The PDK used here is IHP SG13G2 with a modified .lib file: the timing, capacitance and power values were changed, while the .lef, .gds and wire RC files are unchanged. All results below are for the modified .lib, and differ from what the original PDK gives.

File: src/rtl/script_step_sequencer_pkg.sv
`default_nettype none
// ============================================================================
//  Module      : script_step_sequencer_pkg
//  Description : Shared constants for the script step sequencer. Covers byte
//                channels, opcodes, station targets, feedback bit positions
//                and the state encoding.
//  Revision    : 1.0 - initial release
// ============================================================================
package script_step_sequencer_pkg;

  // Low two bits of every script byte select the channel.
  localparam logic [1:0] CH_TARGET  = 2'b11;
  localparam logic [1:0] CH_OPERATE = 2'b10;

  // Operation payloads, used with CH_OPERATE.
  localparam logic [5:0] OP_GET   = 6'd1;
  localparam logic [5:0] OP_THROW = 6'd2;
  localparam logic [5:0] OP_MOVE  = 6'd3;

  // Target payloads, used with CH_TARGET.
  localparam logic [5:0] TABLE_1   = 6'd1;
  localparam logic [5:0] TABLE_2   = 6'd2;
  localparam logic [5:0] TABLE_3   = 6'd3;
  localparam logic [5:0] TABLE_4   = 6'd4;
  localparam logic [5:0] TRASH_BIN = 6'd5;

  // Bit positions inside the receiver feedback byte.
  localparam int FB_HAS_ITEM      = 0;
  localparam int FB_IS_PROCESSING = 1;

  localparam logic [7:0] SCRIPT_END = 8'h00;

  // State encoding.
  localparam logic [3:0] ST_IDLE         = 4'd0;
  localparam logic [3:0] ST_FETCH        = 4'd1;
  localparam logic [3:0] ST_ROMWAIT      = 4'd2;
  localparam logic [3:0] ST_ISSUE        = 4'd3;
  localparam logic [3:0] ST_WAIT_FB      = 4'd4;
  localparam logic [3:0] ST_POLL         = 4'd5;
  localparam logic [3:0] ST_FIX_TRASH    = 4'd6;
  localparam logic [3:0] ST_FIX_THROW    = 4'd7;
  localparam logic [3:0] ST_FIX_RETARGET = 4'd8;
  localparam logic [3:0] ST_DONE         = 4'd9;
  localparam logic [3:0] ST_ERROR        = 4'd10;

  typedef enum logic [3:0] {
    S_IDLE         = ST_IDLE,
    S_FETCH        = ST_FETCH,
    S_ROMWAIT      = ST_ROMWAIT,
    S_ISSUE        = ST_ISSUE,
    S_WAIT_FB      = ST_WAIT_FB,
    S_POLL         = ST_POLL,
    S_FIX_TRASH    = ST_FIX_TRASH,
    S_FIX_THROW    = ST_FIX_THROW,
    S_FIX_RETARGET = ST_FIX_RETARGET,
    S_DONE         = ST_DONE,
    S_ERROR        = ST_ERROR
  } state_e;

  // Tables and the trash bin accept thrown items; anything else (a machine)
  // needs the trash-and-retarget recovery.
  function automatic logic is_drop_target(input logic [5:0] t);
    return (t == TABLE_1) || (t == TABLE_2) || (t == TABLE_3) ||
           (t == TABLE_4) || (t == TRASH_BIN);
  endfunction

endpackage
`default_nettype wire

File: src/rtl/script_step_sequencer_timer.sv
`default_nettype none
// ============================================================================
//  Module      : seq_cycle_timer
//  Description : Up-counter with synchronous clear. expired_o is high while
//                the count equals limit_i. The count holds once it is there.
//  Revision    : 1.0 - initial release
// ============================================================================
module seq_cycle_timer #(
  parameter int WIDTH = 16
) (
  input  logic             clk,
  input  logic             rst_n,
  input  logic             load_i,
  input  logic             en_i,
  input  logic [WIDTH-1:0] limit_i,
  output logic             expired_o
);

  logic [WIDTH-1:0] cnt_q;

  assign expired_o = (cnt_q == limit_i);

  // Clear on load, otherwise count up while enabled until the limit is reached.
  always_ff @(posedge clk or negedge rst_n) begin
    if (!rst_n) begin
      cnt_q <= '0;
    end else if (load_i) begin
      cnt_q <= '0;
    end else if (en_i && !expired_o) begin
      cnt_q <= cnt_q + 1'b1;
    end
  end

endmodule
`default_nettype wire

File: src/rtl/script_step_sequencer.sv
`default_nettype none
// ============================================================================
//  Module      : script_step_sequencer
//  Description : Plays a script ROM out over the UART sender, one byte per
//                step. Each step is checked against the receiver feedback.
//                Recovery options are poll-and-retry for a busy machine and
//                trash-and-retarget for a rejected throw.
//  Revision    : 1.0 - initial release
// ============================================================================
module script_step_sequencer
  import script_step_sequencer_pkg::*;
#(
  parameter int ADDR_W      = 8,
  parameter int POLL_CYCLES = 1000,
  parameter int MAX_RETRY   = 8,
  parameter int FB_TIMEOUT  = 50000
) (
  input  logic              clk,
  input  logic              rst_n,
  input  logic              start_i,
  output logic [ADDR_W-1:0] rom_addr_o,
  input  logic [7:0]        rom_data_i,
  output logic [7:0]        tx_o,
  output logic              tx_valid_o,
  input  logic              tx_ready_i,
  input  logic [7:0]        feedback_i,
  input  logic              feedback_valid_i,
  output logic              busy_o,
  output logic              done_o,
  output logic              error_o,
  output logic [7:0]        fix_count_o
);

  localparam int TMR_MAX = (POLL_CYCLES > FB_TIMEOUT) ? POLL_CYCLES : FB_TIMEOUT;
  localparam int TMR_W   = $clog2(TMR_MAX + 1);
  localparam int RETRY_W = (MAX_RETRY < 1) ? 1 : $clog2(MAX_RETRY + 1);

  state_e             state_q;
  logic [ADDR_W-1:0]  pc_q;
  logic [7:0]         instr_q;
  logic [7:0]         tx_q;
  logic               tx_valid_q;
  logic [5:0]         last_target_q;
  logic [RETRY_W-1:0] retry_q;
  logic [7:0]         fix_count_q;
  logic               busy_q;
  logic               done_q;
  logic               error_q;
  logic               fix_wait_q;   // fix state: 0 = sending byte, 1 = awaiting feedback

  logic               handshake;
  logic               in_fix;
  logic               waiting_fb;
  logic               fb_accept;
  logic               counting;
  logic               tmr_load;
  logic [TMR_W-1:0]   tmr_limit;
  logic               tmr_expired;
  logic               need_trash_fix;
  logic               need_poll;

  assign handshake  = tx_valid_q && tx_ready_i;
  assign in_fix     = (state_q == S_FIX_TRASH) || (state_q == S_FIX_THROW) ||
                      (state_q == S_FIX_RETARGET);
  // Feedback is only looked at after the byte has left. The handshake cycle
  // itself is never a waiting cycle.
  assign waiting_fb = (state_q == S_WAIT_FB) || (in_fix && fix_wait_q);
  assign fb_accept  = waiting_fb && feedback_valid_i;
  assign counting   = waiting_fb || (state_q == S_POLL);
  // Restart the timer when idle. Also restart it on accepted feedback, so that
  // POLL begins from zero.
  assign tmr_load   = !counting || fb_accept;
  assign tmr_limit  = (state_q == S_POLL) ? TMR_W'(POLL_CYCLES - 1)
                                          : TMR_W'(FB_TIMEOUT - 1);

  assign need_trash_fix = (instr_q == {OP_THROW, CH_OPERATE}) &&
                          feedback_i[FB_HAS_ITEM] &&
                          !is_drop_target(last_target_q);
  assign need_poll      = (instr_q == {OP_GET, CH_OPERATE}) &&
                          feedback_i[FB_IS_PROCESSING];

  seq_cycle_timer #(
    .WIDTH (TMR_W)
  ) u_timer (
    .clk       (clk),
    .rst_n     (rst_n),
    .load_i    (tmr_load),
    .en_i      (counting),
    .limit_i   (tmr_limit),
    .expired_o (tmr_expired)
  );

  // Step sequencer: fetch, send, check feedback, and recover where needed.
  always_ff @(posedge clk or negedge rst_n) begin
    if (!rst_n) begin
      state_q       <= S_IDLE;
      pc_q          <= '0;
      instr_q       <= '0;
      tx_q          <= '0;
      tx_valid_q    <= 1'b0;
      last_target_q <= '0;
      retry_q       <= '0;
      fix_count_q   <= '0;
      busy_q        <= 1'b0;
      done_q        <= 1'b0;
      error_q       <= 1'b0;
      fix_wait_q    <= 1'b0;
    end else begin
      case (state_q)
        S_IDLE, S_DONE, S_ERROR: begin
          if (start_i) begin
            pc_q        <= '0;
            done_q      <= 1'b0;
            error_q     <= 1'b0;
            fix_count_q <= '0;
            busy_q      <= 1'b1;
            state_q     <= S_FETCH;
          end
        end

        // rom_addr_o follows pc_q, so the ROM samples the address during this cycle.
        S_FETCH: state_q <= S_ROMWAIT;

        S_ROMWAIT: begin
          instr_q <= rom_data_i;
          if (rom_data_i == SCRIPT_END) begin
            done_q  <= 1'b1;
            busy_q  <= 1'b0;
            state_q <= S_DONE;
          end else begin
            tx_q       <= rom_data_i;
            tx_valid_q <= 1'b1;
            retry_q    <= '0;
            state_q    <= S_ISSUE;
          end
        end

        S_ISSUE: begin
          if (handshake) begin
            tx_valid_q <= 1'b0;
            if (instr_q[1:0] == CH_TARGET) begin
              last_target_q <= instr_q[7:2];
            end
            state_q <= S_WAIT_FB;
          end
        end

        S_WAIT_FB: begin
          if (feedback_valid_i) begin
            if (need_trash_fix) begin
              tx_q       <= {TRASH_BIN, CH_TARGET};
              tx_valid_q <= 1'b1;
              fix_wait_q <= 1'b0;
              state_q    <= S_FIX_TRASH;
            end else if (need_poll) begin
              state_q <= S_POLL;
            end else begin
              pc_q    <= pc_q + 1'b1;
              state_q <= S_FETCH;
            end
          end else if (tmr_expired) begin
            error_q <= 1'b1;
            busy_q  <= 1'b0;
            state_q <= S_ERROR;
          end
        end

        S_POLL: begin
          if (tmr_expired) begin
            if (retry_q == RETRY_W'(MAX_RETRY)) begin
              error_q <= 1'b1;
              busy_q  <= 1'b0;
              state_q <= S_ERROR;
            end else begin
              retry_q    <= retry_q + 1'b1;
              tx_q       <= instr_q;
              tx_valid_q <= 1'b1;
              state_q    <= S_ISSUE;
            end
          end
        end

        S_FIX_TRASH, S_FIX_THROW, S_FIX_RETARGET: begin
          if (!fix_wait_q) begin
            if (handshake) begin
              tx_valid_q <= 1'b0;
              fix_wait_q <= 1'b1;
            end
          end else if (feedback_valid_i) begin
            fix_wait_q <= 1'b0;
            if (state_q == S_FIX_TRASH) begin
              tx_q       <= {OP_THROW, CH_OPERATE};
              tx_valid_q <= 1'b1;
              state_q    <= S_FIX_THROW;
            end else if (state_q == S_FIX_THROW) begin
              tx_q       <= {last_target_q, CH_TARGET};
              tx_valid_q <= 1'b1;
              state_q    <= S_FIX_RETARGET;
            end else begin
              if (fix_count_q != 8'hFF) begin
                fix_count_q <= fix_count_q + 1'b1;
              end
              pc_q    <= pc_q + 1'b1;
              state_q <= S_FETCH;
            end
          end else if (tmr_expired) begin
            fix_wait_q <= 1'b0;
            error_q    <= 1'b1;
            busy_q     <= 1'b0;
            state_q    <= S_ERROR;
          end
        end

        default: state_q <= S_IDLE;
      endcase
    end
  end

  assign rom_addr_o  = pc_q;
  assign tx_o        = tx_q;
  assign tx_valid_o  = tx_valid_q;
  assign busy_o      = busy_q;
  assign done_o      = done_q;
  assign error_o     = error_q;
  assign fix_count_o = fix_count_q;

endmodule
`default_nettype wire

File: config.mk
export PLATFORM = ihp-sg13g2
export DESIGN_NAME = script_step_sequencer
export DESIGN_NICKNAME = d
export VERILOG_FILES = /design/src/rtl/script_step_sequencer_pkg.sv /design/src/rtl/script_step_sequencer_timer.sv /design/src/rtl/script_step_sequencer.sv
export SDC_FILE = /design/constraint.sdc
export NUM_CORES = 1
export LEC_CHECK = 0
export BUFFER_PORTS_ARGS = -buffer_cell sg13g2_buf_2
export CAP_MARGIN = 40
export CORE_MARGIN = 20
export CORE_UTILIZATION = 45
export CTS_CLUSTER_DIAMETER = 200
export DETAILED_ROUTE_END_ITERATION = 7
export LIB_FILES = /design/modified/sg13g2_stdcell_typ_1p20V_25C.lib
export PLACE_DENSITY = 0.65
export SLEW_MARGIN = 20
export SYNTH_ARGS = -nofsm -noshare
export SYNTH_HDL_FRONTEND = slang
export SYNTH_SLANG_ARGS = --single-unit
File: constraint.sdc
create_clock -name clk -period 1.9 [get_ports clk]
set_input_delay 0.19 -clock clk [delete_from_list [all_inputs] [get_ports clk]]
set_output_delay 0.19 -clock clk [all_outputs]
set_load 0.01 [all_outputs]
File: ihp-sg13g2_excerpts/config.mk
# From ihp-sg13g2/config.mk (excerpt)
# The design's config.mk overrides what is set with ?=.
export DONT_USE_CELLS += \
sg13g2_lgcp_1 \
sg13g2_sighold \
sg13g2_slgcp_1 \
sg13g2_dfrbp_2
export IO_PLACER_V ?= Metal2
export IO_PLACER_H ?= Metal3
export CORE_MARGIN ?= 17.5
export PLACE_DENSITY ?= 0.65
export MIN_ROUTING_LAYER    ?= Metal2
export MAX_ROUTING_LAYER    ?= Metal5
File: ihp-sg13g2_excerpts/tech.lef
# From ihp-sg13g2/lef/sg13g2_tech.lef (excerpt)
LAYER Metal1
  TYPE ROUTING ;
  DIRECTION HORIZONTAL ;
  PITCH 0.42 ;
  WIDTH 0.16 ;
END Metal1
LAYER Metal2
  TYPE ROUTING ;
  DIRECTION VERTICAL ;
  PITCH 0.48 ;
  WIDTH 0.20 ;
END Metal2
LAYER Metal3
  TYPE ROUTING ;
  DIRECTION HORIZONTAL ;
  PITCH 0.42 ;
  WIDTH 0.20 ;
END Metal3
LAYER Metal4
  TYPE ROUTING ;
  DIRECTION VERTICAL ;
  PITCH 0.48 ;
  WIDTH 0.20 ;
END Metal4
LAYER Metal5
  TYPE ROUTING ;
  DIRECTION HORIZONTAL ;
  PITCH 0.42 ;
  WIDTH 0.20 ;
END Metal5
# From ihp-sg13g2/lef/sg13g2_stdcell.lef (excerpt)
SITE CoreSite
  CLASS CORE ;
  SIZE 0.48 BY 3.78 ;
END CoreSite
File: ihp-sg13g2_excerpts/setRC.tcl
# From ihp-sg13g2/setRC.tcl (excerpt)
# kohm/um and pF/um, for estimates until the routed wires are extracted.
set_layer_rc -layer Metal2 -resistance 2.53519E-03 -capacitance 1.69121E-04
set_layer_rc -layer Metal3 -resistance 1.54329E-03 -capacitance 1.82832E-04
set_layer_rc -layer Metal4 -resistance 6.31424E-04 -capacitance 1.66454E-04
set_layer_rc -layer Metal5 -resistance 6.84051E-04 -capacitance 8.57431E-05
set_wire_rc -signal -resistance 2.07259E-03 -capacitance 1.73072E-04
set_wire_rc -clock -resistance 2.48603E-03 -capacitance 1.44812E-04
File: ihp-sg13g2_excerpts/modified/cells.lib
/* modified .lib (not the original values) */
/* Excerpt of the modified library that the flow read. Cells: for some kinds of gate, the type with
   the most instances after synthesis of run 1. Some cells of the worst setup path after layout of
   run 1 are included. Delay tables are given for some arcs of that path, cut to the rows and
   columns near its slews and loads. Further tables are examples, with their first few index points
   only. Other cells, attributes and tables are omitted. */
/* /design/modified/sg13g2_stdcell_typ_1p20V_25C.lib (modified) */
library (sg13g2_stdcell_typ_1p20V_25C) {
  delay_model : table_lookup;
  capacitive_load_unit (1,pf);
  leakage_power_unit : "1pW";
  time_unit : "1ns";
  voltage_unit : "1V";
  nom_voltage : 1.2;
  power_lut_template (POWER_7x7ds1) {
    variable_1 : input_transition_time;
    variable_2 : total_output_net_capacitance;
  }
  lu_table_template (TIMING_DELAY_7x7ds1) {
    variable_1 : input_net_transition;
    variable_2 : total_output_net_capacitance;
  }
  power_lut_template (passive_POWER_7x1ds1) {
    variable_1 : input_transition_time;
  }
  cell (sg13g2_a21oi_1) {
    area : 9.072;
    cell_leakage_power : 109.898;
    pin (Y) {
      direction : "output";
      function : "!((A1*A2)+B1)";
      max_capacitance : 0.3;
      timing () {
        related_pin : "A2";
        timing_sense : negative_unate;
        timing_type : combinational;
        cell_fall (TIMING_DELAY_7x7ds1) {
          index_1 ("0.0966, 0.174");
          index_2 ("0.001, 0.0234");
          values ( \
            "0.0616464, 0.149246", \
            "0.0777375, 0.176735" \
          );
        }
      }
    }
    pin (A1) {
      direction : "input";
      capacitance : 0.0029235;
    }
    pin (A2) {
      direction : "input";
      capacitance : 0.00295801;
    }
    pin (B1) {
      direction : "input";
      capacitance : 0.00279194;
    }
  }
  cell (sg13g2_and2_1) {
    area : 9.072;
    cell_leakage_power : 207.791;
    pin (X) {
      direction : "output";
      function : "(A*B)";
      max_capacitance : 0.3;
      timing () {
        related_pin : "A";
        timing_sense : positive_unate;
        timing_type : combinational;
        cell_rise (TIMING_DELAY_7x7ds1) {
          index_1 ("0.0186, 0.0966, 0.174");
          index_2 ("0.001, 0.0234, 0.039");
          values ( \
            "0.0596677, 0.121574, 0.160907", \
            "0.0886385, 0.151421, 0.190685", \
            "0.10765, 0.171176, 0.210643" \
          );
        }
      }
    }
    pin (A) {
      direction : "input";
      capacitance : 0.00195777;
    }
    pin (B) {
      direction : "input";
      capacitance : 0.00195281;
    }
  }
  cell (sg13g2_buf_1) {
    area : 7.2576;
    cell_leakage_power : 86.0473;
    pin (X) {
      direction : "output";
      function : "A";
      max_capacitance : 0.3;
      timing () {
        related_pin : "A";
        timing_sense : positive_unate;
        timing_type : combinational;
        cell_fall (TIMING_DELAY_7x7ds1) {
          index_1 ("0.0186, 0.0966");
          index_2 ("0.001, 0.0234, 0.039");
          values ( \
            "0.0411047, 0.084155, 0.111364", \
            "0.0666754, 0.110866, 0.138126" \
          );
        }
      }
    }
    pin (A) {
      direction : "input";
      capacitance : 0.00224076;
    }
  }
  cell (sg13g2_dfrbpq_1) {
    area : 48.9888;
    cell_leakage_power : 428.833;
    pin (Q) {
      direction : "output";
      function : "IQ";
      max_capacitance : 0.3;
      timing () {
        related_pin : "CLK";
        timing_sense : non_unate;
        timing_type : rising_edge;
        cell_fall (TIMING_DELAY_7x7ds1) {
          index_1 ("0.0186, 0.0966");
          index_2 ("0.001, 0.0234, 0.039");
          values ( \
            "0.140399, 0.190297, 0.221795", \
            "0.174624, 0.224636, 0.256259" \
          );
        }
      }
    }
    pin (CLK) {
      direction : "input";
      capacitance : 0.00210496;
      internal_power () {
        rise_power (passive_POWER_7x1ds1) {
          index_1 ("0.0186, 0.0966");
          values ( \
            "0.0164597, 0.0158841" \
          );
        }
      }
    }
    pin (D) {
      direction : "input";
      capacitance : 0.00107891;
    }
    pin (RESET_B) {
      direction : "input";
      capacitance : 0.00386586;
    }
    ff (IQ,IQN) {
      clear : "RESET_B'";
      clocked_on : "CLK";
      next_state : "D";
    }
  }
  cell (sg13g2_inv_1) {
    area : 5.4432;
    cell_leakage_power : 73.0837;
    pin (Y) {
      direction : "output";
      function : "!(A)";
      max_capacitance : 0.3;
      timing () {
        related_pin : "A";
        timing_sense : negative_unate;
        timing_type : combinational;
        cell_rise (TIMING_DELAY_7x7ds1) {
          index_1 ("0.0186, 0.0966");
          index_2 ("0.001, 0.0234");
          values ( \
            "0.0113106, 0.0466933", \
            "0.0219084, 0.0700585" \
          );
        }
      }
    }
    pin (A) {
      direction : "input";
      capacitance : 0.00200722;
    }
  }
  cell (sg13g2_mux2_1) {
    area : 18.144;
    cell_leakage_power : 379.362;
    pin (X) {
      direction : "output";
      function : "(!S*A0)+(S*A1)";
      max_capacitance : 0.3;
      timing () {
        related_pin : "A0";
        timing_sense : positive_unate;
        timing_type : combinational;
        cell_rise (TIMING_DELAY_7x7ds1) {
          index_1 ("0.0186, 0.0966, 0.174");
          index_2 ("0.001, 0.0234");
          values ( \
            "0.0567666, 0.107509", \
            "0.0822841, 0.133266", \
            "0.0996486, 0.151272" \
          );
        }
      }
      internal_power () {
        related_pin : "S";
        rise_power (POWER_7x7ds1) {
          index_1 ("0.0186, 0.0966");
          index_2 ("0.001, 0.0234, 0.039");
          values ( \
            "0.015612, 0.0162667, 0.016314", \
            "0.0154549, 0.0160764, 0.0161768" \
          );
        }
      }
    }
    pin (A0) {
      direction : "input";
      capacitance : 0.00275274;
    }
    pin (A1) {
      direction : "input";
      capacitance : 0.00285576;
    }
    pin (S) {
      direction : "input";
      capacitance : 0.00499981;
    }
  }
  cell (sg13g2_nand2_1) {
    area : 7.2576;
    cell_leakage_power : 73.121;
    pin (Y) {
      direction : "output";
      function : "!(A*B)";
      max_capacitance : 0.3;
    }
    pin (A) {
      direction : "input";
      capacitance : 0.00227988;
    }
    pin (B) {
      direction : "input";
      capacitance : 0.00235271;
    }
  }
  cell (sg13g2_nand4_1) {
    area : 10.8864;
    pin (Y) {
      direction : "output";
      function : "!(A*B*C*D)";
      max_capacitance : 0.3;
      timing () {
        related_pin : "B";
        timing_sense : negative_unate;
        timing_type : combinational;
        cell_fall (TIMING_DELAY_7x7ds1) {
          index_1 ("0.0966, 0.174, 0.3294");
          index_2 ("0.001, 0.0234");
          values ( \
            "0.0903072, 0.261539", \
            "0.107448, 0.289783", \
            "0.132216, 0.34115" \
          );
        }
      }
    }
    pin (A) {
      direction : "input";
      capacitance : 0.00226811;
    }
    pin (B) {
      direction : "input";
      capacitance : 0.00237817;
    }
    pin (C) {
      direction : "input";
      capacitance : 0.00239297;
    }
    pin (D) {
      direction : "input";
      capacitance : 0.00236948;
    }
  }
  cell (sg13g2_nor2_1) {
    area : 7.2576;
    cell_leakage_power : 109.459;
    pin (Y) {
      direction : "output";
      function : "!(A+B)";
      max_capacitance : 0.3;
    }
    pin (A) {
      direction : "input";
      capacitance : 0.00264539;
    }
    pin (B) {
      direction : "input";
      capacitance : 0.00253958;
    }
  }
  cell (sg13g2_nor2_2) {
    area : 10.8864;
    pin (Y) {
      direction : "output";
      function : "!(A+B)";
      max_capacitance : 0.3;
      timing () {
        related_pin : "A";
        timing_sense : negative_unate;
        timing_type : combinational;
        cell_rise (TIMING_DELAY_7x7ds1) {
          index_1 ("0.174, 0.3294, 0.6408");
          index_2 ("0.0234, 0.039, 0.0648");
          values ( \
            "0.106082, 0.13832, 0.188875", \
            "0.130999, 0.168078, 0.223092", \
            "0.167411, 0.214584, 0.279967" \
          );
        }
      }
    }
    pin (A) {
      direction : "input";
      capacitance : 0.00504889;
    }
    pin (B) {
      direction : "input";
      capacitance : 0.00487576;
    }
  }
  cell (sg13g2_o21ai_1) {
    area : 9.072;
    cell_leakage_power : 111.443;
    pin (Y) {
      direction : "output";
      function : "!((A1+A2)*B1)";
      max_capacitance : 0.3;
      timing () {
        related_pin : "A1";
        timing_sense : negative_unate;
        timing_type : combinational;
        cell_rise (TIMING_DELAY_7x7ds1) {
          index_1 ("0.0186, 0.0966, 0.174");
          index_2 ("0.001, 0.0234, 0.039");
          values ( \
            "0.0481259, 0.161011, 0.238308", \
            "0.0686508, 0.184343, 0.261844", \
            "0.0819965, 0.204311, 0.282095" \
          );
        }
      }
      internal_power () {
        related_pin : "B1";
        rise_power (POWER_7x7ds1) {
          index_1 ("0.0186, 0.0966, 0.174");
          index_2 ("0.001, 0.0234");
          values ( \
            "0.00238207, 0.00310443", \
            "0.00216635, 0.00277245", \
            "0.00237491, 0.00256898" \
          );
        }
      }
    }
    pin (A1) {
      direction : "input";
      capacitance : 0.00320297;
    }
    pin (A2) {
      direction : "input";
      capacitance : 0.00317357;
    }
    pin (B1) {
      direction : "input";
      capacitance : 0.00304915;
    }
  }
  cell (sg13g2_or2_1) {
    area : 9.072;
    cell_leakage_power : 160.853;
    pin (X) {
      direction : "output";
      function : "(A+B)";
      max_capacitance : 0.3;
      timing () {
        related_pin : "A";
        timing_sense : positive_unate;
        timing_type : combinational;
        cell_rise (TIMING_DELAY_7x7ds1) {
          index_1 ("0.0186, 0.0966");
          index_2 ("0.001, 0.0234, 0.039");
          values ( \
            "0.05073, 0.110107, 0.149197", \
            "0.0841774, 0.144025, 0.183163" \
          );
        }
      }
    }
    pin (A) {
      direction : "input";
      capacitance : 0.00222187;
    }
    pin (B) {
      direction : "input";
      capacitance : 0.00206741;
    }
  }
  cell (sg13g2_xnor2_1) {
    area : 14.5152;
    cell_leakage_power : 220.087;
    pin (Y) {
      direction : "output";
      function : "!(A^B)";
      max_capacitance : 0.3;
      timing () {
        related_pin : "A";
        timing_sense : non_unate;
        timing_type : combinational;
        cell_rise (TIMING_DELAY_7x7ds1) {
          index_1 ("0.0186, 0.0966, 0.174");
          index_2 ("0.001, 0.0234, 0.039");
          values ( \
            "0.0549401, 0.188279, 0.27911", \
            "0.0827572, 0.220769, 0.311968", \
            "0.100038, 0.248831, 0.340817" \
          );
        }
      }
    }
    pin (A) {
      direction : "input";
      capacitance : 0.00511583;
    }
    pin (B) {
      direction : "input";
      capacitance : 0.00463036;
    }
  }
}
Results with the modified .lib:
Cells and area after synthesis of run 1, for the excerpt's cell types
{"cell": "dfrbpq_1", "n": 67, "total_area_um2": 3282.2}
{"cell": "o21ai_1", "n": 59, "total_area_um2": 535.2}
{"cell": "nor2_1", "n": 46, "total_area_um2": 333.8}
{"cell": "nand2_1", "n": 40, "total_area_um2": 290.3}
{"cell": "a21oi_1", "n": 27, "total_area_um2": 244.9}
{"cell": "mux2_1", "n": 24, "total_area_um2": 435.5}
{"cell": "buf_1", "n": 21, "total_area_um2": 152.4}
{"cell": "inv_1", "n": 13, "total_area_um2": 70.8}
{"cell": "and2_1", "n": 9, "total_area_um2": 81.6}
{"cell": "xnor2_1", "n": 8, "total_area_um2": 116.1}
{"cell": "or2_1", "n": 8, "total_area_um2": 72.6}
{"cell": "nand4_1", "n": 6, "total_area_um2": 65.3}
{"cell": "nor2_2", "n": 1, "total_area_um2": 10.9}
{"cell": "types not in the excerpt (19)", "n": 135, "total_area_um2": 1480.2}
{"cell": "all cells", "n": 464, "total_area_um2": 7172.0}

Worst setup path after layout of run 1, arc by arc
With extracted wires. A load is pins plus wire; the timer also models wire resistance, so a delay can differ from the table's value at that load.
{"block": "layout_launch", "path_kind": "register to register", "launch_clock_arrival_ns": 0.2522}
{"cell": "dfrbpq_1", "arc": "CLK -> Q", "edges": "rise -> fall", "input_wire_delay_ns": 0.0000, "in_slew_ns": 0.0228, "fanout": 3, "load_cap_pF": 0.0089, "cell_delay_ns": 0.1598, "out_arrival_ns": 0.4120}
{"cell": "buf_1", "arc": "A -> X", "edges": "fall -> fall", "input_wire_delay_ns": 0.0000, "in_slew_ns": 0.0328, "fanout": 8, "load_cap_pF": 0.0273, "cell_delay_ns": 0.0955, "out_arrival_ns": 0.5075}
{"cell": "nand2b_1", "arc": "A_N -> Y", "edges": "fall -> fall", "input_wire_delay_ns": 0.0003, "in_slew_ns": 0.0706, "fanout": 7, "load_cap_pF": 0.0389, "cell_delay_ns": 0.2267, "out_arrival_ns": 0.7345}
{"cell": "nor2_2", "arc": "A -> Y", "edges": "fall -> rise", "input_wire_delay_ns": 0.0008, "in_slew_ns": 0.2121, "fanout": 7, "load_cap_pF": 0.0362, "cell_delay_ns": 0.1391, "out_arrival_ns": 0.8744}
{"cell": "nand4_1", "arc": "B -> Y", "edges": "rise -> fall", "input_wire_delay_ns": 0.0006, "in_slew_ns": 0.1174, "fanout": 2, "load_cap_pF": 0.0098, "cell_delay_ns": 0.1636, "out_arrival_ns": 1.0385}
{"cell": "a21o_1", "arc": "A2 -> X", "edges": "fall -> fall", "input_wire_delay_ns": 0.0001, "in_slew_ns": 0.1398, "fanout": 3, "load_cap_pF": 0.0143, "cell_delay_ns": 0.1556, "out_arrival_ns": 1.1942}
{"cell": "buf_1", "arc": "A -> X", "edges": "fall -> fall", "input_wire_delay_ns": 0.0001, "in_slew_ns": 0.0518, "fanout": 8, "load_cap_pF": 0.0375, "cell_delay_ns": 0.1198, "out_arrival_ns": 1.3142}
{"cell": "a221oi_1", "arc": "A1 -> Y", "edges": "fall -> rise", "input_wire_delay_ns": 0.0006, "in_slew_ns": 0.0948, "fanout": 1, "load_cap_pF": 0.0063, "cell_delay_ns": 0.1550, "out_arrival_ns": 1.4698}
{"cell": "a21oi_1", "arc": "A2 -> Y", "edges": "rise -> fall", "input_wire_delay_ns": 0.0001, "in_slew_ns": 0.1348, "fanout": 1, "load_cap_pF": 0.0042, "cell_delay_ns": 0.0830, "out_arrival_ns": 1.5529}
{"block": "layout_capture", "t_arrival_ns": 1.5529, "required_time_ns": 2.0408, "path_slack_ns": 0.4879}

Results with the modified .lib:
==> impl_metrics.prom, run 1 <==
# TYPE chip_impl_metric gauge
chip_impl_info{name="run_status",value="finished with violations"} 1
chip_impl_info{name="violations",value="max-fanout violations"} 1
chip_impl_metric{name="r2r_setup_slack",unit="ns"} 0.49
chip_impl_metric{name="internal_power",unit="mW"} 5.41
chip_impl_metric{name="maximum_fanout_along_the_worst_path",unit=""} 8
chip_impl_metric{name="remaining_drc_errors",unit=""} 0
chip_impl_metric{name="p_per_area",unit="nW/um2"} 822
chip_impl_info{name="cp-start-kind",value="flip-flop"} 1
chip_impl_metric{name="synth_top_area_share",unit="%"} 45.8
chip_impl_metric{name="power.combinational.fraction",unit="%"} 21.1
chip_impl_metric{name="power_frac_clock",unit="%"} 23.2
chip_impl_metric{name="ys_seq_area_share",unit="%"} 45.8
chip_impl_metric{name="finish.utilization",unit="%"} 52.3
chip_impl_metric{name="power_leakage",unit="nW"} 581
chip_impl_metric{name="floorplan.die_area",unit="um2"} 27600
chip_impl_metric{name="post_cts_setup_buffers",unit=""} 0
chip_impl_metric{name="io_buffer_count",unit=""} 42
chip_impl_metric{name="nets",unit=""} 544
chip_impl_metric{name="vdd_ir_drop_max",unit="mV"} 11.7
chip_impl_metric{name="setup_viol_count_final",unit=""} 0
chip_impl_metric{name="synthDistinctLibCells",unit=""} 32
chip_impl_metric{name="clock_sink_count",unit=""} 67
chip_impl_metric{name="drt-metal2-wl",unit="mm"} 7.55
chip_impl_metric{name="grt_antenna_before_repair",unit=""} 0
chip_impl_metric{name="cts.htree.levels",unit=""} 4
chip_impl_metric{name="drt_iter0_markers",unit=""} 229
chip_impl_metric{name="grt_pass1_wl",unit="mm"} 21.9
chip_impl_metric{name="i_o_pin_cnt",unit=""} 49
chip_impl_info{name="cp-end-kind",value="flip-flop"} 1
chip_impl_metric{name="ant_nets",unit=""} 0
chip_impl_metric{name="syn-cell-area",unit="um2"} 7170
chip_impl_info{name="grt_setup_unrepaired",value="no"} 1
chip_impl_metric{name="layout_worst_path_cycle_share",unit="%"} 74.3
chip_impl_metric{name="drtPass1Iterations",unit=""} 4
chip_impl_metric{name="core-area",unit="um2"} 15200
chip_impl_metric{name="clock_skew",unit="ns"} 0.00963
chip_impl_metric{name="vias_per_cell",unit=""} 6.47
chip_impl_metric{name="grt_start_max_net_pins",unit=""} 17
chip_impl_metric{name="hpwl",unit="mm"} 10.3
chip_impl_metric{name="netSwitchingPower",unit="mW"} 1.14
chip_impl_metric{name="slew-limit-headroom",unit="%"} 79.6
chip_impl_metric{name="finalWirelength",unit="mm"} 13.8
chip_impl_metric{name="tns",unit="ns"} 0
chip_impl_metric{name="share_seq_of_total_power",unit="%"} 55.7
chip_impl_metric{name="postSynthCellCount",unit=""} 464
chip_impl_metric{name="globalRouteTotalUtil",unit="%"} 6.83
chip_impl_metric{name="area_growth_syn_to_layout",unit="%"} 11.0
chip_impl_metric{name="finalWorstPathRequiredPeriod",unit="ns"} 1.41
chip_impl_metric{name="p_sw_share",unit="%"} 17.4
chip_impl_metric{name="finalHoldViolCount",unit=""} 0
chip_impl_metric{name="multiInputGateArea",unit="um2"} 3500
chip_impl_metric{name="cts-hold-fix-buffers",unit=""} 0
chip_impl_metric{name="fmax",unit="MHz"} 708
chip_impl_metric{name="drv_fanout",unit=""} 1
chip_impl_metric{name="required",unit="ns"} 2.04
chip_impl_metric{name="start_util",unit="%"} 47.1
chip_impl_metric{name="place.gp.congestion",unit=""} 0.505
chip_impl_metric{name="synth.avg_cell_area",unit="um2"} 15.5
chip_impl_metric{name="placement_row_count",unit=""} 32
chip_impl_metric{name="clk_pin_slew",unit="ns"} 0.02
chip_impl_metric{name="synthesis.nets",unit=""} 485
chip_impl_metric{name="cts-root-to-sink-buffers",unit=""} 2
chip_impl_metric{name="layout.filler_cells",unit=""} 861
chip_impl_metric{name="tightestPinTransition",unit="ns"} 0.513
chip_impl_metric{name="worst_skew_pair.late_latency",unit="ns"} 0.26
chip_impl_metric{name="dr_total_vias",unit=""} 3456
chip_impl_info{name="timing.hold.worst.class",value="in2reg"} 1
chip_impl_info{name="synth_area_leaders",value="sg13g2_dfrbpq_1 (46%), sg13g2_o21ai_1 (7.5%), sg13g2_mux2_1 (6.1%)"} 1
chip_impl_metric{name="detailroute.wirelength.metal3",unit="mm"} 5.82
chip_impl_metric{name="antennaDiodeCount",unit=""} 0
chip_impl_metric{name="synth.yosys.warnings",unit=""} 1
chip_impl_metric{name="taps",unit=""} 0
chip_impl_metric{name="dr_wl_metal4",unit="um"} 358
chip_impl_metric{name="count_of_max_cap_constraint_violations",unit=""} 0
chip_impl_metric{name="die-height",unit="um"} 166
chip_impl_metric{name="cts_resized",unit=""} 0
chip_impl_metric{name="global_route_overflow",unit=""} 0
chip_impl_metric{name="grt_pass1_vias",unit=""} 3476
chip_impl_metric{name="drive_above_1_share",unit="%"} 11.6
chip_impl_info{name="clock_tree_from_tritoncts",value="done"} 1
chip_impl_info{name="worst-setup-path-type",value="reg2reg"} 1
chip_impl_metric{name="maxSlewViolCount",unit=""} 0
chip_impl_metric{name="yosys_register_bits",unit=""} 67
chip_impl_metric{name="sequential_cell_area",unit="um2"} 3280
chip_impl_metric{name="die_width",unit="um"} 166
chip_impl_metric{name="cts-buffers-inserted",unit=""} 17
chip_impl_metric{name="worst_ep_arrival_time",unit="ns"} 1.55
chip_impl_info{name="synth_largest_area_cell",value="sg13g2_dfrbpq_1"} 1
chip_impl_info{name="cts_root_buf",value="sg13g2_buf_4"} 1
chip_impl_metric{name="wl_per_cell",unit="um"} 25.8
## synthesized netlist by cell type
library cell and n:
sg13g2_mux2_1 24, sg13g2_and2_1 9, sg13g2_nand2b_1 15, sg13g2_nand4_1 6
sg13g2_buf_8 2, sg13g2_and3_1 5, sg13g2_or2_1 8, sg13g2_a221oi_1 2
sg13g2_nor3_1 17, sg13g2_nand3b_1 7, sg13g2_and4_1 5, sg13g2_nor2_2 1
sg13g2_a21oi_2 1, sg13g2_dfrbpq_1 67, sg13g2_nand3_1 15, sg13g2_xor2_1 7
sg13g2_nor2_1 46, sg13g2_nand2b_2 1, sg13g2_buf_1 21, sg13g2_buf_2 12
sg13g2_o21ai_1 59, sg13g2_nor2b_1 13, sg13g2_a21o_1 8, sg13g2_nor4_1 8
sg13g2_inv_1 13, sg13g2_buf_4 1, sg13g2_or3_1 6, sg13g2_or4_1 2
sg13g2_nand2_1 40, sg13g2_a22oi_1 8, sg13g2_xnor2_1 8, sg13g2_a21oi_1 27
## metal layers
layer   GRT usage (%)  share of wire [%]
Metal2           17.9                 55
Metal5              0               0.16
Metal3           10.1                 42
Metal4          0.227                2.6
## kinds of logic (layout without fill, tap and decap cells)
family | Yosys count | in the layout | synth area share [%]
XOR/XNOR | 15 | 15 | 3.04
multiplexers | 24 | 24 | 6.07
AND/OR/NAND/NOR | 204 | 204 | 25.5
AO/OA/AOI/OAI | 105 | 105 | 14.1
flip-flops | 67 | 67 | 45.8
buffers and inverters | 49 | 119 | 5.49
## through the flow
stage	hold slack [ns]	std cells	cell area (um2)	total power, mW	setup WS, ns
final	0.0906	534	7960	6.55	0.488
after global routing	0.0677	534	7960	6.77	0.360
after CTS	0.0851	534	7960	6.57	0.498
after detailed placement	0.247	504	7480	5.04	0.501
after global placement	0.245	504	7480	5.02	0.521
after floorplan	0.240	464	7170	4.68	0.848
## power groups by stage
stage          registers, mW  clock network, mW  logic [mW]
3_3_place_gp            3.66                  0        1.36
5_1_grt                 3.68               1.60        1.50
4_1_cts                 3.65               1.53        1.38
3_5_place_dp            3.67                  0        1.37
2_1_floorplan           3.63                  0        1.05
6_report                3.65               1.52        1.38
## final timing paths
kind                                            startpoint                           end  cells past startpoint
worst max-delay path                state_q[3]$_DFFE_PN0P_            busy_o$_DFFE_PN0P_                      8
worst min-delay path                         rom_data_i[3]        instr_q[3]$_DFFE_PN0P_                      2
worst max register to register      state_q[3]$_DFFE_PN0P_            busy_o$_DFFE_PN0P_                      8
worst min register to register  fix_count_o[7]$_DFFE_PN0P_    fix_count_o[7]$_DFFE_PN0P_                      2
max in group asynchronous                            rst_n        instr_q[3]$_DFFE_PN0P_                      4
min in group asynchronous                            rst_n  u_timer.cnt_q[2]$_DFFE_PN0P_                      1
## cells in the final DEF, fill, tap and decap left out, types with 9 or more instances in the layout
master / instances
sg13g2_dfrbpq_1: 67
sg13g2_o21ai_1: 59
sg13g2_buf_1: 47
sg13g2_nor2_1: 46
sg13g2_buf_2: 42
sg13g2_nand2_1: 40
sg13g2_a21oi_1: 27
sg13g2_mux2_1: 24
sg13g2_nor3_1: 17
sg13g2_buf_8: 16
sg13g2_nand2b_1: 15
sg13g2_nand3_1: 15
sg13g2_inv_1: 13
sg13g2_nor2b_1: 13
sg13g2_and2_1: 9
## layout make-up
cell class | instances | share of cell area, %
multi-input cells | 348 | 43.9
clock buffers | 30 | 6.11
flip-flops and latches | 67 | 41.2
repair buffers | 76 | 7.88
inverters | 13 | 0.889
## registers in the layout (all words and copies together) (netlist names)
| signal | cells |
|---|---|
| retry_q | 4 |
| u_timer.cnt_q | 16 |
| state_q | 4 |
| fix_count_o | 8 |
| instr_q | 8 |
| last_target_q | 6 |
| tx_o | 8 |
| busy_o | 1 |
| tx_valid_o | 1 |
| fix_wait_q | 1 |
| done_o | 1 |
| rom_addr_o | 8 |
| error_o | 1 |
## critical path, stage by stage, from the launching register on
cell and delay, ns:
sg13g2_dfrbpq_1 0.16, sg13g2_buf_1 0.10, sg13g2_nand2b_1 0.23, sg13g2_nor2_2 0.14
sg13g2_nand4_1 0.16, sg13g2_a21o_1 0.16, sg13g2_buf_1 0.12, sg13g2_a221oi_1 0.15
sg13g2_a21oi_1 0.08
No activity file was read; power rests on OpenSTA's default activity.
==> run 2, diff against run 1 <==
--- a/config.mk
+++ b/config.mk
@@ -12,7 +12,7 @@
 export CTS_CLUSTER_DIAMETER = 200
 export DETAILED_ROUTE_END_ITERATION = 7
 export LIB_FILES = /design/modified/sg13g2_stdcell_typ_1p20V_25C.lib
-export PLACE_DENSITY = 0.65
+export PLACE_DENSITY = 0.68
 export SLEW_MARGIN = 20
 export SYNTH_ARGS = -nofsm -noshare
 export SYNTH_HDL_FRONTEND = slang
==> constraint.sdc (replaced) <==
create_clock -name clk -period 1.25 [get_ports clk]
set_input_delay 0.125 -clock clk [delete_from_list [all_inputs] [get_ports clk]]
set_output_delay 0.125 -clock clk [all_outputs]
set_load 0.01 [all_outputs]
Results with the modified .lib:
==> impl_metrics.prom, run 2 (synthesis results as in run 1) <==
# TYPE chip_impl_metric gauge
chip_impl_metric{name="finalHoldViolCount",unit=""} 0
chip_impl_metric{name="area_growth_syn_to_layout",unit="%"} 14.0
chip_impl_metric{name="ant_nets",unit=""} 0
chip_impl_metric{name="grt_antenna_before_repair",unit=""} 0
chip_impl_metric{name="drive_above_1_share",unit="%"} 13.0
chip_impl_metric{name="share_seq_of_total_power",unit="%"} 54.8
chip_impl_metric{name="count_of_max_cap_constraint_violations",unit=""} 0
chip_impl_metric{name="start_util",unit="%"} 47.1
chip_impl_metric{name="setup_viol_count_final",unit=""} 0
chip_impl_metric{name="hold_depth",unit=""} 2
chip_impl_metric{name="tightestPinTransition",unit="ns"} 0.191
chip_impl_info{name="timing.hold.worst.class",value="in2reg"} 1
chip_impl_info{name="cp-end-kind",value="flip-flop"} 1
chip_impl_metric{name="clock_skew",unit="ns"} 0.00490
chip_impl_metric{name="internal_power",unit="mW"} 8.34
chip_impl_metric{name="p_sw_share",unit="%"} 17.2
chip_impl_metric{name="drtPass1Iterations",unit=""} 4
chip_impl_metric{name="floorplan.die_area",unit="um2"} 27600
chip_impl_metric{name="remaining_drc_errors",unit=""} 0
chip_impl_metric{name="detailroute.wirelength.metal3",unit="mm"} 5.77
chip_impl_info{name="biggest_register",value="u_timer.cnt_q"} 1
chip_impl_metric{name="grt_pass1_vias",unit=""} 3494
chip_impl_info{name="cp-start-kind",value="flip-flop"} 1
chip_impl_metric{name="hpwl",unit="mm"} 10.7
chip_impl_metric{name="clock_sink_count",unit=""} 67
chip_impl_metric{name="power.combinational.fraction",unit="%"} 22.5
chip_impl_metric{name="core-area",unit="um2"} 15200
chip_impl_metric{name="global_route_overflow",unit=""} 0
chip_impl_metric{name="finalInstanceArea",unit="um2"} 8180
chip_impl_metric{name="die-height",unit="um"} 166
chip_impl_metric{name="p_per_area",unit="nW/um2"} 1230
chip_impl_metric{name="grt_start_max_net_pins",unit=""} 17
chip_impl_info{name="holdCritStartpoint",value="rom_data_i[0]"} 1
chip_impl_metric{name="required",unit="ns"} 1.38
chip_impl_metric{name="dpl_worst_slack",unit="ns"} 0.0215
chip_impl_metric{name="drt_iter0_markers",unit=""} 200
chip_impl_metric{name="globalRouteTotalUtil",unit="%"} 6.90
chip_impl_info{name="run_status",value="finished with violations"} 1
chip_impl_metric{name="finalWorstPathRequiredPeriod",unit="ns"} 1.17
chip_impl_metric{name="power_frac_clock",unit="%"} 22.7
chip_impl_metric{name="maxSlewViolCount",unit=""} 0
chip_impl_metric{name="timing.reg2reg.worst_path_depth",unit=""} 7
chip_impl_metric{name="worst_skew_pair.late_latency",unit="ns"} 0.25
chip_impl_metric{name="power_leakage",unit="nW"} 563
chip_impl_metric{name="nets",unit=""} 565
chip_impl_metric{name="netSwitchingPower",unit="mW"} 1.74
chip_impl_metric{name="cts-hold-fix-buffers",unit=""} 0
chip_impl_metric{name="worst_ep_arrival_time",unit="ns"} 1.30
chip_impl_metric{name="fin_ws",unit="ns"} 0.0836
chip_impl_metric{name="place_area",unit="um2"} 7630
chip_impl_metric{name="dr_total_vias",unit=""} 3583
chip_impl_metric{name="taps",unit=""} 0
chip_impl_metric{name="slew-limit-headroom",unit="%"} 92.4
chip_impl_metric{name="layout_worst_path_cycle_share",unit="%"} 93.3
chip_impl_metric{name="vias_per_cell",unit=""} 6.46
chip_impl_info{name="clock_tree_from_tritoncts",value="done"} 1
chip_impl_metric{name="placement_row_count",unit=""} 32
chip_impl_metric{name="i_o_pin_cnt",unit=""} 49
chip_impl_metric{name="grt_pass1_wl",unit="mm"} 22.3
chip_impl_info{name="worst-setup-path-type",value="reg2reg"} 1
chip_impl_info{name="cts_root_buf",value="sg13g2_buf_4"} 1
chip_impl_metric{name="layout.filler_cells",unit=""} 862
chip_impl_metric{name="dr_wl_metal4",unit="um"} 438
chip_impl_info{name="leading_cell_types_in_the_layout_fill_and_taps_excluded",value="sg13g2_dfrbpq_1 (67), sg13g2_buf_1 (62), sg13g2_o21ai_1 (59)"} 1
chip_impl_info{name="worst_hold_path.endpoint",value="instr_q[0]$_DFFE_PN0P_"} 1
chip_impl_metric{name="clk_pin_slew",unit="ns"} 0.02
chip_impl_metric{name="cp_num_buf_inv",unit=""} 1
chip_impl_metric{name="max_reg_flops",unit=""} 16
chip_impl_info{name="crit_path_cell_trace",value="or2_1, or4_1, or2_1, a21o_1, buf_2, a221oi_1, a21oi_1"} 1
chip_impl_metric{name="io_buffer_count",unit=""} 42
chip_impl_metric{name="wl_per_cell",unit="um"} 25.4
chip_impl_info{name="reg2reg_from",value="u_timer.cnt_q[12]$_DFFE_PN0P_"} 1
chip_impl_info{name="crit_top_cell",value="sg13g2_or2_1"} 1
chip_impl_info{name="timing.critical_path.slowest_stage_cell",value="sg13g2_or4_1"} 1
chip_impl_info{name="crit-reg2reg-capture",value="busy_o$_DFFE_PN0P_"} 1
chip_impl_metric{name="r2r_setup_slack",unit="ns"} 0.08
chip_impl_info{name="timing.critical_path.max_delay_family",value="simple AND/OR/NAND/NOR gates"} 1
chip_impl_metric{name="place.gp.congestion",unit=""} 0.490
chip_impl_metric{name="fmax",unit="MHz"} 857
chip_impl_metric{name="finalWirelength",unit="mm"} 14.1
chip_impl_metric{name="cts-root-to-sink-buffers",unit=""} 2
chip_impl_metric{name="critPathMaxStageDelay",unit="ns"} 0.21
chip_impl_metric{name="maximum_fanout_along_the_worst_path",unit=""} 8
chip_impl_metric{name="cts.htree.levels",unit=""} 4
chip_impl_info{name="violations",value="max-fanout violations"} 1
chip_impl_metric{name="vdd_ir_drop_max",unit="mV"} 11.2
chip_impl_info{name="final_common_cell",value="sg13g2_dfrbpq_1"} 1
chip_impl_metric{name="die_width",unit="um"} 166
chip_impl_metric{name="drt-metal2-wl",unit="mm"} 7.87
chip_impl_metric{name="drv_fanout",unit=""} 1
chip_impl_metric{name="antennaDiodeCount",unit=""} 0
chip_impl_metric{name="hold-worst-slack",unit="ns"} 0.0345
chip_impl_metric{name="cts-buffers-inserted",unit=""} 17
run 2: cell types whose count changed in the layout (fill, tap and decap cells not counted), moves of 2 or more:
| cell | change |
|---|---|
| sg13g2_buf_1 | +15 |
| sg13g2_buf_2 | +2 |
| sg13g2_buf_4 | +4 |
| sg13g2_nand2b_1 | -2 |
| sg13g2_nand2b_2 | +2 |
run 2: stage by stage:
stage	util (%)	setup TNS (ns)	power, mW	cells
2_1_floorplan	-	0	7.11	464
3_3_place_gp	50.2	0	7.71	522
3_5_place_dp	50.2	0	7.74	522
4_1_cts	53.4	0	10.0	552
5_1_grt	53.8	-0.00584	10.4	555
6_report	53.8	0	10.1	555
run 2: layout make-up:
class | instances | area (um2) | area share, %
Multi-Input combinational cell | 348 | 3530 | 43.1
Sequential cell | 67 | 3280 | 40.1
Timing Repair Buffer | 97 | 813 | 9.94
Clock buffer | 30 | 486 | 5.95
Inverter | 13 | 70.8 | 0.865
run 2: worst max-delay path by stage:
stage,slack (ns),to,startpoint,cells past startpoint
3_5_place_dp,0.02,state_q[3]$_DFFE_PN0P_,u_timer.cnt_q[12]$_DFFE_PN0P_,7
6_report,0.08,busy_o$_DFFE_PN0P_,u_timer.cnt_q[12]$_DFFE_PN0P_,7
4_1_cts,0.007,state_q[3]$_DFFE_PN0P_,u_timer.cnt_q[12]$_DFFE_PN0P_,7
5_1_grt,-0.006,state_q[1]$_DFFE_PN0P_,state_q[3]$_DFFE_PN0P_,9
3_3_place_gp,0.05,state_q[3]$_DFFE_PN0P_,u_timer.cnt_q[12]$_DFFE_PN0P_,7
2_1_floorplan,0.20,fix_count_o[1]$_DFFE_PN0P_,fix_count_o[0]$_DFFE_PN0P_,9
run 2: power by group through the flow:
stage	logic (mW)	clock network, mW	registers [mW]
2_1_floorplan	1.60	0	5.52
3_3_place_gp	2.17	0	5.54
3_5_place_dp	2.18	0	5.55
4_1_cts	2.20	2.32	5.52
5_1_grt	2.45	2.41	5.57
6_report	2.27	2.29	5.52
run 2: timing repair:
action / 4_1_cts / 5_1_grt
setup buffers: 0 / 3
resized for setup: 0 / 4
setup endpoints to repair: 0 / 22
run 2: per-layer routing:
layer / global-route usage (%) / vias up / share of wire, %
Metal1: - / 1828 / -
Metal2: 18.4 / 1646 / 56
Metal3: 10.1 / 105 / 41
Metal4: 0.113 / 4 / 3.1
Metal5: 0 / - / 0.078
==> run 3, diff against run 2 <==
--- a/config.mk
+++ b/config.mk
@@ -7,12 +7,15 @@
 export LEC_CHECK = 0
 export BUFFER_PORTS_ARGS = -buffer_cell sg13g2_buf_2
 export CAP_MARGIN = 40
+export CELL_PAD_IN_SITES_DETAIL_PLACEMENT = 1
+export CELL_PAD_IN_SITES_GLOBAL_PLACEMENT = 1
 export CORE_MARGIN = 20
-export CORE_UTILIZATION = 45
+export CORE_UTILIZATION = 42
 export CTS_CLUSTER_DIAMETER = 200
 export DETAILED_ROUTE_END_ITERATION = 7
 export LIB_FILES = /design/modified/sg13g2_stdcell_typ_1p20V_25C.lib
-export PLACE_DENSITY = 0.68
+export PLACE_DENSITY_LB_ADDON = 0.1
+export SKIP_LAST_GASP = 1
 export SLEW_MARGIN = 20
 export SYNTH_ARGS = -nofsm -noshare
 export SYNTH_HDL_FRONTEND = slang
Results with the modified .lib:
==> impl_metrics.prom, run 3 (synthesis results as in run 1) <==
# TYPE chip_impl_metric gauge
chip_impl_metric{name="start_util",unit="%"} 44.2
chip_impl_metric{name="clock_sink_count",unit=""} 67
chip_impl_metric{name="finalWirelength",unit="mm"} 15.5
chip_impl_metric{name="die_width",unit="um"} 171
chip_impl_metric{name="p_per_area",unit="nW/um2"} 1240
chip_impl_metric{name="worst_ep_arrival_time",unit="ns"} 1.32
chip_impl_metric{name="finalHoldViolCount",unit=""} 0
chip_impl_metric{name="finish.utilization",unit="%"} 50.3
chip_impl_info{name="worst-setup-path-type",value="reg2reg"} 1
chip_impl_metric{name="post_cts_setup_buffers",unit=""} 0
chip_impl_info{name="holdCritStartpoint",value="rom_data_i[3]"} 1
chip_impl_metric{name="placement_row_count",unit=""} 33
chip_impl_info{name="crit-reg2reg-capture",value="error_o$_DFFE_PN0P_"} 1
chip_impl_metric{name="hold-worst-slack",unit="ns"} 0.0359
chip_impl_metric{name="core-area",unit="um2"} 16200
chip_impl_metric{name="drt_iter0_markers",unit=""} 170
chip_impl_info{name="crit_start",value="u_timer.cnt_q[12]$_DFFE_PN0P_"} 1
chip_impl_info{name="violations",value="max-fanout violations"} 1
chip_impl_info{name="grt_setup_unrepaired",value="yes"} 1
chip_impl_metric{name="timing.reg2reg.worst_path_depth",unit=""} 7
chip_impl_metric{name="antennaDiodeCount",unit=""} 0
chip_impl_metric{name="cts-root-to-sink-buffers",unit=""} 2
chip_impl_metric{name="dr_wl_metal4",unit="um"} 380
chip_impl_metric{name="cts_resized",unit=""} 0
chip_impl_metric{name="hpwl",unit="mm"} 12.0
chip_impl_metric{name="io_buffer_count",unit=""} 42
chip_impl_metric{name="setup_viol_count_final",unit=""} 0
chip_impl_info{name="timing.critical_path.slowest_stage_cell",value="sg13g2_or4_1"} 1
chip_impl_metric{name="floorplan.die_area",unit="um2"} 29100
chip_impl_metric{name="hold_depth",unit=""} 2
chip_impl_metric{name="cts.htree.levels",unit=""} 4
chip_impl_metric{name="r2r_setup_slack",unit="ns"} 0.07
chip_impl_metric{name="clk_pin_slew",unit="ns"} 0.02
chip_impl_info{name="final_common_cell",value="sg13g2_dfrbpq_1"} 1
chip_impl_metric{name="nets",unit=""} 563
chip_impl_info{name="biggest_register",value="u_timer.cnt_q"} 1
chip_impl_metric{name="dr_total_vias",unit=""} 3469
chip_impl_metric{name="tightestPinTransition",unit="ns"} 0.258
chip_impl_metric{name="ant_nets",unit=""} 0
chip_impl_info{name="reg2reg_from",value="u_timer.cnt_q[12]$_DFFE_PN0P_"} 1
chip_impl_metric{name="maxSlewViolCount",unit=""} 0
chip_impl_metric{name="required",unit="ns"} 1.39
chip_impl_metric{name="i_o_pin_cnt",unit=""} 49
chip_impl_metric{name="count_of_max_cap_constraint_violations",unit=""} 0
chip_impl_info{name="worst_hold_path.endpoint",value="instr_q[3]$_DFFE_PN0P_"} 1
chip_impl_metric{name="layout.filler_cells",unit=""} 1131
chip_impl_metric{name="taps",unit=""} 0
chip_impl_metric{name="grt_antenna_before_repair",unit=""} 0
chip_impl_metric{name="grt_pass1_wl",unit="mm"} 24.6
chip_impl_metric{name="cp_num_buf_inv",unit=""} 1
chip_impl_metric{name="power_leakage",unit="nW"} 575
chip_impl_metric{name="multiInputGateArea",unit="um2"} 3520
chip_impl_metric{name="die-height",unit="um"} 171
chip_impl_info{name="timing.critical_path.max_delay_family",value="simple AND/OR/NAND/NOR gates"} 1
chip_impl_info{name="cp-end-kind",value="flip-flop"} 1
chip_impl_metric{name="critPathMaxStageDelay",unit="ns"} 0.21
chip_impl_metric{name="sequential_cell_area",unit="um2"} 3280
chip_impl_metric{name="slew-limit-headroom",unit="%"} 89.7
chip_impl_metric{name="area_growth_syn_to_layout",unit="%"} 13.7
chip_impl_info{name="crit_path_cell_trace",value="or2_1, or4_1, or2_1, a21o_1, buf_2, o21ai_1, a21o_1"} 1
chip_impl_metric{name="finalWorstPathRequiredPeriod",unit="ns"} 1.18
chip_impl_metric{name="remaining_drc_errors",unit=""} 0
chip_impl_metric{name="cts-buffers-inserted",unit=""} 17
chip_impl_metric{name="global_route_overflow",unit=""} 0
chip_impl_metric{name="cts-hold-fix-buffers",unit=""} 0
chip_impl_metric{name="worst_skew_pair.late_latency",unit="ns"} 0.25
chip_impl_metric{name="drtPass1Iterations",unit=""} 4
chip_impl_metric{name="dpl_worst_slack",unit="ns"} 0.0673
chip_impl_info{name="timing.hold.worst.class",value="in2reg"} 1
chip_impl_metric{name="detailroute.wirelength.metal3",unit="mm"} 6.91
chip_impl_metric{name="vias_per_cell",unit=""} 6.27
chip_impl_metric{name="maximum_fanout_along_the_worst_path",unit=""} 7
chip_impl_metric{name="drv_fanout",unit=""} 1
chip_impl_metric{name="globalRouteTotalUtil",unit="%"} 7.47
chip_impl_metric{name="clock_skew",unit="ns"} 0.00375
chip_impl_metric{name="grt_pass1_vias",unit=""} 3766
chip_impl_info{name="cts_root_buf",value="sg13g2_buf_4"} 1
chip_impl_metric{name="max_reg_flops",unit=""} 16
chip_impl_metric{name="vdd_ir_drop_max",unit="mV"} 18.8
chip_impl_metric{name="drive_above_1_share",unit="%"} 12.8
chip_impl_info{name="leading_cell_types_in_the_layout_fill_and_taps_excluded",value="sg13g2_dfrbpq_1 (67), sg13g2_buf_1 (60), sg13g2_o21ai_1 (59)"} 1
chip_impl_metric{name="place_area",unit="um2"} 7640
chip_impl_metric{name="layout_worst_path_cycle_share",unit="%"} 94.0
chip_impl_info{name="run_status",value="finished with violations"} 1
chip_impl_metric{name="grt_start_max_net_pins",unit=""} 17
chip_impl_metric{name="wl_per_cell",unit="um"} 28.1
chip_impl_metric{name="fmax",unit="MHz"} 851
chip_impl_metric{name="fin_ws",unit="ns"} 0.0744
chip_impl_info{name="cp-start-kind",value="flip-flop"} 1
chip_impl_info{name="clock_tree_from_tritoncts",value="done"} 1
chip_impl_metric{name="finalInstanceArea",unit="um2"} 8160
chip_impl_metric{name="drt-metal2-wl",unit="mm"} 8.23
chip_impl_metric{name="place.gp.congestion",unit=""} 0.484
[run 3: layout make-up]
cell class / instances / share of cell area, %
Sequential cell: 67 / 40.2
Clock buffer: 30 / 5.96
Inverter: 13 / 0.868
Multi-Input combinational cell: 348 / 43.2
Timing Repair Buffer: 95 / 9.77
[run 3: layer usage]
layer	global-route usage [%]	share of wire (%)
Metal3	11.9	45
Metal2	18.8	53
Metal4	0	2.4
Metal5	0	0.0064
[run 3: through the flow]
stage               setup TNS, ns  power [mW]  std cells
global route             -0.00371        10.5        553
CTS                             0        10.2        553
global placement                0        7.78        523
finish                          0        10.1        553
detailed placement              0        7.83        523
floorplan                       0        7.11        464
[run 3: worst max-delay path by stage]
stage	cells past startpoint	to	slack, ns
2_1_floorplan	9	fix_count_o[1]$_DFFE_PN0P_	0.20
3_3_place_gp	8	tx_o[7]$_DFFE_PN0P_	0.09
5_1_grt	7	error_o$_DFFE_PN0P_	-0.003
4_1_cts	8	tx_o[3]$_DFFE_PN0P_	0.05
3_5_place_dp	8	tx_o[3]$_DFFE_PN0P_	0.07
6_report	7	error_o$_DFFE_PN0P_	0.07
[run 3: power breakdown]
group	internal [mW]	switching, mW	total, mW
logic	1.31	0.975	2.29
clock network	1.73	0.603	2.33
registers	5.30	0.212	5.51
total	8.34	1.79	10.1
